**src/rtl/fft_pkg.sv**
```systemverilog
// Shared FFT datapath constants and the output clamp used by every
// stage that narrows a wide accumulator back to sample width.
package fft_pkg;

  localparam int DATA_W      = 16;
  localparam int TW_W        = 9;
  localparam int TW_FRAC     = 7;
  localparam int PROD_W      = DATA_W + TW_W;
  localparam int SUM_W       = PROD_W + 1;
  localparam int ROUND_CONST = 2 ** (TW_FRAC - 1);

  localparam logic signed [SUM_W-1:0] SAT_MAX = SUM_W'((2 ** (DATA_W - 1)) - 1);
  localparam logic signed [SUM_W-1:0] SAT_MIN = SUM_W'(-(2 ** (DATA_W - 1)));

  function automatic logic signed [DATA_W-1:0] saturate(input logic signed [SUM_W-1:0] x);
    logic signed [SUM_W-1:0] clamped;
    if (x > SAT_MAX) begin
      clamped = SAT_MAX;
    end else if (x < SAT_MIN) begin
      clamped = SAT_MIN;
    end else begin
      clamped = x;
    end
    return clamped[DATA_W-1:0];
  endfunction

endpackage

```
**src/rtl/fft_twiddle_mul_if.sv**
```systemverilog
// Sample stream in, product stream out, plus the twiddle ROM lookup path.
interface fft_twiddle_mul_if;
  import fft_pkg::*;

  logic                     in_valid;
  logic                     frame_start;
  logic signed [DATA_W-1:0] in_re;
  logic signed [DATA_W-1:0] in_im;
  logic [3:0]               rom_16_counter;
  logic signed [TW_W-1:0]   w_r;
  logic signed [TW_W-1:0]   w_i;
  logic                     out_valid;
  logic signed [DATA_W-1:0] out_re;
  logic signed [DATA_W-1:0] out_im;

  modport slave (
    input  in_valid, frame_start, in_re, in_im, w_r, w_i,
    output rom_16_counter, out_valid, out_re, out_im
  );

  modport master (
    output in_valid, frame_start, in_re, in_im, w_r, w_i,
    input  rom_16_counter, out_valid, out_re, out_im
  );
endinterface

```
**src/rtl/fft_twiddle_mul_cmul_pipe.sv**
```systemverilog
// Three-stage complex multiplier: operand capture, partial products,
// then add/round/saturate into the output register.
module cmul_pipe
  import fft_pkg::*;
(
  input  logic                     clk,
  input  logic                     rst_n,
  input  logic                     in_valid,
  input  logic signed [DATA_W-1:0] in_re,
  input  logic signed [DATA_W-1:0] in_im,
  input  logic signed [TW_W-1:0]   w_r,
  input  logic signed [TW_W-1:0]   w_i,
  output logic                     out_valid,
  output logic signed [DATA_W-1:0] out_re,
  output logic signed [DATA_W-1:0] out_im
);

  logic                     v1_reg, v2_reg;
  logic signed [DATA_W-1:0] a_reg, b_reg;
  logic signed [TW_W-1:0]   c_reg, d_reg;
  logic signed [PROD_W-1:0] ac_reg, bd_reg, ad_reg, bc_reg;
  logic signed [SUM_W-1:0]  sum_re, sum_im, rnd_re, rnd_im;

  // Full-width sums; rounding offset is added before the arithmetic shift.
  always_comb begin
    sum_re = SUM_W'(ac_reg) - SUM_W'(bd_reg);
    sum_im = SUM_W'(ad_reg) + SUM_W'(bc_reg);
    rnd_re = (sum_re + SUM_W'(ROUND_CONST)) >>> TW_FRAC;
    rnd_im = (sum_im + SUM_W'(ROUND_CONST)) >>> TW_FRAC;
  end

  always_ff @(posedge clk or negedge rst_n) begin
    if (!rst_n) begin
      v1_reg    <= 1'b0;
      v2_reg    <= 1'b0;
      out_valid <= 1'b0;
      a_reg     <= '0;
      b_reg     <= '0;
      c_reg     <= '0;
      d_reg     <= '0;
      ac_reg    <= '0;
      bd_reg    <= '0;
      ad_reg    <= '0;
      bc_reg    <= '0;
      out_re    <= '0;
      out_im    <= '0;
    end else begin
      v1_reg    <= in_valid;
      a_reg     <= in_re;
      b_reg     <= in_im;
      c_reg     <= w_r;
      d_reg     <= w_i;

      v2_reg    <= v1_reg;
      ac_reg    <= PROD_W'(a_reg) * PROD_W'(c_reg);
      bd_reg    <= PROD_W'(b_reg) * PROD_W'(d_reg);
      ad_reg    <= PROD_W'(a_reg) * PROD_W'(d_reg);
      bc_reg    <= PROD_W'(b_reg) * PROD_W'(c_reg);

      out_valid <= v2_reg;
      out_re    <= saturate(rnd_re);
      out_im    <= saturate(rnd_im);
    end
  end

endmodule

```
**src/rtl/fft_twiddle_mul.sv**
```systemverilog
// Twiddle stage: owns the 16-entry ROM address counter and feeds each
// valid sample with its twiddle into the complex multiply pipeline.
module fft_twiddle_mul
  import fft_pkg::*;
(
  input  logic              clk,
  input  logic              rst_n,
  fft_twiddle_mul_if.slave  bus
);

  logic [3:0] k_reg;
  logic       restart;

  // A frame start overrides the counter in the same cycle so the lookup hits entry 0.
  assign restart            = bus.frame_start & bus.in_valid;
  assign bus.rom_16_counter = restart ? 4'd0 : k_reg;

  always_ff @(posedge clk or negedge rst_n) begin
    if (!rst_n) begin
      k_reg <= 4'd0;
    end else if (bus.in_valid) begin
      k_reg <= restart ? 4'd1 : k_reg + 4'd1;
    end
  end

  cmul_pipe u_cmul_pipe (
    .clk       (clk),
    .rst_n     (rst_n),
    .in_valid  (bus.in_valid),
    .in_re     (bus.in_re),
    .in_im     (bus.in_im),
    .w_r       (bus.w_r),
    .w_i       (bus.w_i),
    .out_valid (bus.out_valid),
    .out_re    (bus.out_re),
    .out_im    (bus.out_im)
  );

endmodule

```
**src/flat_wrapper.sv**
```systemverilog
// flat-port wrapper written by rule: the top's interface ports become plain ports
module fft_twiddle_mul_flat import fft_pkg::*;
  (clk, rst_n, bus_in_valid, bus_frame_start, bus_in_re, bus_in_im, bus_w_r, bus_w_i, bus_rom_16_counter, bus_out_valid, bus_out_re, bus_out_im);
  fft_twiddle_mul_if bus_i ();
  input  logic clk;
  input  logic rst_n;
  input wire logic [$bits(bus_i.in_valid)-1:0] bus_in_valid;
  input wire logic [$bits(bus_i.frame_start)-1:0] bus_frame_start;
  input wire logic [$bits(bus_i.in_re)-1:0] bus_in_re;
  input wire logic [$bits(bus_i.in_im)-1:0] bus_in_im;
  input wire logic [$bits(bus_i.w_r)-1:0] bus_w_r;
  input wire logic [$bits(bus_i.w_i)-1:0] bus_w_i;
  output wire logic [$bits(bus_i.rom_16_counter)-1:0] bus_rom_16_counter;
  output wire logic [$bits(bus_i.out_valid)-1:0] bus_out_valid;
  output wire logic [$bits(bus_i.out_re)-1:0] bus_out_re;
  output wire logic [$bits(bus_i.out_im)-1:0] bus_out_im;
  assign bus_i.in_valid = bus_in_valid;
  assign bus_i.frame_start = bus_frame_start;
  assign bus_i.in_re = bus_in_re;
  assign bus_i.in_im = bus_in_im;
  assign bus_i.w_r = bus_w_r;
  assign bus_i.w_i = bus_w_i;
  assign bus_rom_16_counter = bus_i.rom_16_counter;
  assign bus_out_valid = bus_i.out_valid;
  assign bus_out_re = bus_i.out_re;
  assign bus_out_im = bus_i.out_im;
  fft_twiddle_mul u_core (.clk(clk), .rst_n(rst_n), .bus(bus_i));
endmodule
```
**config.mk**
```make
export PLATFORM = ihp-sg13g2
export DESIGN_NAME = fft_twiddle_mul_flat
export DESIGN_NICKNAME = d
export VERILOG_FILES = /design/src/rtl/fft_pkg.sv /design/src/rtl/fft_twiddle_mul_if.sv /design/src/rtl/fft_twiddle_mul_cmul_pipe.sv /design/src/rtl/fft_twiddle_mul.sv /design/src/flat_wrapper.sv
export SDC_FILE = /design/constraint.sdc
export NUM_CORES = 2
export LEC_CHECK = 0
export BUFFER_PORTS_ARGS = -buffer_cell sg13g2_buf_2
export CORE_MARGIN = 24
export CORE_UTILIZATION = 55
export DETAILED_ROUTE_END_ITERATION = 8
export PLACE_DENSITY = 0.74
export SLEW_MARGIN = 20
export SYNTH_ARGS = -nofsm -noshare
export SYNTH_HDL_FRONTEND = slang
export SYNTH_SLANG_ARGS = --single-unit
```
**constraint.sdc**
```tcl
create_clock -name clk -period 3.9 [get_ports clk]
set_clock_uncertainty 0.2 [all_clocks]
set_input_delay 0.195 -clock clk [delete_from_list [all_inputs] [get_ports clk]]
set_output_delay 0.195 -clock clk [all_outputs]
set_load 0.01 [all_outputs]
```
# Word-level counts from Yosys, hierarchy flattened
# Index checks and enable logic that the tools add are counted.
dict set report word_totals {
  wordCells 34
  register_bits 189
  output_inout_bits 37
  in_bits 54
}
dict set report classes {
  order_cmp 4
  bitwise_logic 1
  mux 6
  mul 4
  addsub 5
}
# operator count
set op_table {}
lappend op_table {{$mul 16x9->25} 4}
lappend op_table {{$mux 16} 4}
lappend op_table {{$add 26x8->26 const B} 2}
lappend op_table {{$gt 19x16->1 const B} 2}
lappend op_table {{$lt 19x16->1 const B} 2}
lappend op_table {{$add 25x25->26} 1}
lappend op_table {{$sub 25x25->26} 1}
lappend op_table {{$mux 4} 2}
lappend op_table {{$add 4x1->4 const B} 1}
lappend op_table {{$and 1x1->1} 1}

# Longest topological paths before layout
dict set report logic_depth {
  word_depth 5
  mapped_depth 38
  mapped_depth_nobuf 27
}

# Hierarchy
# Synthesis repeated with hierarchy kept, for this count alone.
dict set report hier_totals {
  hier_cells 5290
  area_unflattened_um2 59676.0
}
# module cells_per_inst n_inst seq_area_each_um2 area_per_inst_um2
set by_module_without_submodules {}
lappend by_module_without_submodules {cmul_pipe 5265 1 9062.9 59295.0}
lappend by_module_without_submodules {fft_twiddle_mul 25 1 196.0 381.0}

# Worst setup path after synthesis
# No wires, ideal clock.
dict set report synth_timing {
  kind {flip-flop to flip-flop}
  from {register u_core.u_cmul_pipe.a_reg[2]}
  to {register u_core.u_cmul_pipe.ac_reg[23]}
  setup_ps 126
  path_slack_ps -220
  required_time_ps 3574
  stages_incl_launch_ff 39
  synth_period_minus_slack_ps 4120
  t_arrival_ps 3794
  n_path_buf 11
  cell_sequence {dfrbpq_1 > buf_8 > or2_1 > buf_2 > a21oi_1 > or4_1 > buf_1 > xnor2_1 > buf_4 > a21oi_1 > nor4_1 > nand3_1 > and3_1 > buf_1 > or2_1 > buf_1 > nand3b_1 > nand3_1 > (+3 left out) > nor3_2 > a221oi_1 > buf_2 > a21oi_1 > o21ai_1 > a221oi_1 > or2_1 > buf_8 > nand2b_1 > a21oi_2 > or3_1 > a221oi_1 > buf_2 > nand2_1 > and2_1 > nand2b_2 > a21oi_2 > xnor2_1}
}
dict set report synth_via {
  elab_chain_len 1
}
# item line
set synth_lines {}
lappend synth_lines {{start, declared} fft_twiddle_mul_cmul_pipe.sv:19} ;# logic signed [DATA_W-1:0] a_reg, b_reg;
lappend synth_lines {{start signal, assigned} fft_twiddle_mul_cmul_pipe.sv:49} ;# a_reg <= in_re;
lappend synth_lines {{$mul 16x9->25} fft_twiddle_mul_cmul_pipe.sv:55} ;# ac_reg <= PROD_W'(a_reg) * PROD_W'(c_reg);
lappend synth_lines {{end signal, assigned} fft_twiddle_mul_cmul_pipe.sv:55}
lappend synth_lines {{end, declared} fft_twiddle_mul_cmul_pipe.sv:21} ;# logic signed [PROD_W-1:0] ac_reg, bd_reg, ad_reg, bc_reg;
# Every way passes these cells.
# A chain may end at the register's enable or synchronous reset.

# Worst setup path after layout
dict set report layout_timing {
  from {register u_core.u_cmul_pipe.c_reg[4]}
  to {register u_core.u_cmul_pipe.bc_reg[23]}
}
dict set report layout_via {
  elab_chain_len 1
}
# item line
set layout_lines {}
lappend layout_lines {{start, declared} fft_twiddle_mul_cmul_pipe.sv:20} ;# logic signed [TW_W-1:0] c_reg, d_reg;
lappend layout_lines {{start signal, assigned} fft_twiddle_mul_cmul_pipe.sv:51} ;# c_reg <= w_r;
lappend layout_lines {{$mul 16x9->25} fft_twiddle_mul_cmul_pipe.sv:58} ;# bc_reg <= PROD_W'(b_reg) * PROD_W'(c_reg);
lappend layout_lines {{end signal, assigned} fft_twiddle_mul_cmul_pipe.sv:58}
lappend layout_lines {{end, declared} fft_twiddle_mul_cmul_pipe.sv:21}
# Every way passes these cells.

==> summary.txt <==
Status
  – Outcome: finished with violations
  – Failing checks: fanout limit, setup timing

Setup path
  – Path depth of the worst reg2reg path: 36
  – Reg2reg setup slack: -910 ps
  – Startpoint types: flip-flop
  – Crit-path most repeated cell: buf_1
  – Slowest Stage Delay on Critical Path: approximately 240 ps
  – Crit path DAT: 4820 ps
  – Reg2reg start: u_core.u_cmul_pipe.c_reg[4]
  – WS Path Type: flip-flop to flip-flop
  – RR Endpoint: u_core.u_cmul_pipe.bc_reg[23]
  – Slowest-stage cell, CP: dfrbpq_2
  – Critical Path Start: u_core.u_cmul_pipe.c_reg[4]
  – Setup crit end kind: flip-flop
  – Crit path max fanout: 6
  – Crit path required time: ~3900 ps

Detailed routing
  – Metal2 wire length: 75.9 mm
  – Initial drt markers: 3,321
  – Via Count: 40,700
  – Routed wl Metal3: 64.2 mm
  – Routed vias/inst: 5.96
  – Wirelength per Cell: 23.2 µm
  – WL final: 158 mm
  – Metal4 wire len: 17.9 mm
  – ANT nets after route: 0
  – Uppermost layer routed: Metal5
  – Drc violations: 0
  – Drt first pass iters: 8

Yosys
  – Post-Syn Area per Cell: 11.7 µm²
  – #FFs+latches synth: between 150 and 200
  – Synth Flop Type: dfrbpq_1
  – Most instantiated cells after synthesis: nand2_1 (885), xnor2_1 (816), o21ai_1 (536)
  – Mapped cell area: roughly 60,000 µm²
  – Synthesized instance count: 5,167
  – Top post-synthesis cells by area: xnor2_1 (20%), dfrbpq_1 (15%), nand2_1 (11%)
  – Syn. warnings: 1
  – Top cell type's share of synthesized area: 19.7%
  – Largest area contributor in the netlist: xnor2_1
  – Top-count cell post-synth: nand2_1
  – Library cells used by synthesis: 41
  – Syn_nets: 5,221
  – Register area share after synthesis: 15.4%

Power and ir drop
  – Peak supply drop: 19,700 µV
  – P_leak: approximately 2500 nW
  – Tot Pwr: 22.6 mW
  – Pwr Density: roughly 300 nW/µm²

CTS
  – Max clock buf depth: 3
  – Clk slew on worst S/H paths: 20 ps
  – CTS Buf Count: 49
  – CTS tree: done
  – # clock sinks: 189
  – Clock Latency Late Sink: 340 ps
  – H-tree levels: 5
  – Root buffer cell: buf_16

Flow run
  – Max-Cap Viols: 0

Placement
  – Setup slack at placement: -577 ps
  – DP Area: 66,600 µm²
  – Placed cells: around 6,000
  – Placer congestion estimate: 0.511
  – I/O Buffers: 90
  – Final HPWL DP: 112 mm

STA
  – Worst slew pin tran: 452 ps
  – Crit path time final: 4810 ps
  – Max-fanout violation count: 1
  – Unrepaired setup endpoints after global routing: true
  – Final hold viol count: 0
  – Achievable Freq: 0.208 GHz
  – Relative slew slack: around four fifths
  – Fin. max-slew vios: 0
  – Period utilization: 123%
  – Final setup vio count: 29
  – Fin worst setup slack: -906 ps

Global route
  – GRT Util Overall: 13.6%
  – Global-route wire length before repair: roughly 240 mm
  – Initial antenna violation count: 0
  – GRT overflow: 0
  – Largest net degree at the start of global routing: 17
  – Vias in the first global route: roughly 37,000

Worst hold path
  – Worst Hold Class: flip-flop to flip-flop
  – Hold endpoint: u_core.u_cmul_pipe.out_valid
  – Hold path start: u_core.u_cmul_pipe.v2_reg
  – WHS Path Cells: 0

Cells and area
  – Final net count: 6,874
  – P&R area growth vs syn: 25.6%
  – Fin cells: 6,825
  – FILL cells: 5,172
  – Design area: 75,600 µm²
  – Share of layout cells above drive strength 1: a little under a tenth

Floorplan
  – IO Count: 91
  – Starting Density: 56.0%
  – Core ar.: 108,000 µm²
  – Tap Count: 0
  – Die ar.: 144,000 µm²
  – Die width: 379 µm
  – # rows: 86
  – Die Span Y: 379 µm
## power breakdown
group	total, mW	switching [mW]	internal, mW
clock network	2.58	0.754	1.83
registers	4.28	0.358	3.93
logic	15.8	8.55	7.21
total	22.6	9.66	13.0
## routing by layer
layer | vias to the layer above | GRT usage [%]
Metal3 | 2539 | 20.4
Metal4 | 35 | 2.01
Metal1 | 20200 | -
Metal5 | - | 0
Metal2 | 18000 | 33.4
## cells by family after synthesis
kind of cell	synth area share, %
AOI/OAI and AO/OA	18.2
DFF	15.4
muxes	0.482
xor gates and xnor gates	25.9
and+or+nand+nor	29.4
buffers and inverters	10.6
## what timing repair did
| item | CTS | global route |
|---|---|---|
| setup endpoints to repair | 29 | 70 |
| hold buffers | 53 | 1 |
| setup buffers | 560 | 234 |
| hold endpoints to repair | 56 | 1 |
| cloned | 0 | 0 |
| resized for setup | 172 | 163 |
| pin swaps | 210 | 257 |
## how the worst max path moves through the flow
stage	to	slack, ps	cells past startpoint
finish	u_core.u_cmul_pipe.bc_reg[23]	-910	36
detailed placement	u_core.u_cmul_pipe.ac_reg[23]	-580	30
CTS	u_core.u_cmul_pipe.bc_reg[23]	-260	31
global route	u_core.u_cmul_pipe.bd_reg[7]	-1090	50
global placement	u_core.u_cmul_pipe.ac_reg[23]	-430	30
floorplan	u_core.u_cmul_pipe.ac_reg[23]	-150	38
## critical path: cells and delay by family, from the launching register on
family / cells / cell delay [ps]
AO/OA/AOI/OAI: 13 / 1470
XOR/XNOR: 5 / 810
buffers and inverters: 10 / 980
flip-flops: 1 / 240
AND/OR/NAND/NOR: 8 / 1010
## layout by cell type (no fill, tap or decap), drive strengths merged, types with 54 or more instances in the layout
cell type    count
xor2           260
and2           196
nand3           74
a21oi          306
o21ai          536
buf           2080
nor2           407
nand2          898
nor2b           85
xnor2          816
a221oi          63
or2            162
inv            148
dlygate4sd3     54
a22oi           99
dfrbpq         189
a21o            96
nor3            65
nand2b         151
## final cells by class
| type | count | area, µm² | share of cell area, % |
|---|---|---|---|
| diodes | 3 | 16.3 | 0.0216 |
| clock inverters | 3 | 16.3 | 0.0216 |
| clock buffers | 50 | 2230 | 2.95 |
| multi-input cells | 4351 | 45100 | 59.7 |
| flip-flops and latches | 189 | 9310 | 12.3 |
| repair buffers | 2084 | 18100 | 24.0 |
| inverters | 145 | 793 | 1.05 |
## stage by stage
| step | hold slack, ps | util, % | setup TNS (ps) |
|---|---|---|---|
| 5_1_grt | 2.75 | 70.3 | -23800 |
| 4_1_cts | 6.46 | 69.4 | -4260 |
| 2_1_floorplan | -16.4 | - | -588 |
| 6_report | 6.43 | 70.4 | -14690 |
| 3_5_place_dp | -15.8 | 62.0 | -7480 |
| 3_3_place_gp | -14.5 | 62.0 | -4640 |
Note: power is estimated with default switching activity, not from simulation.
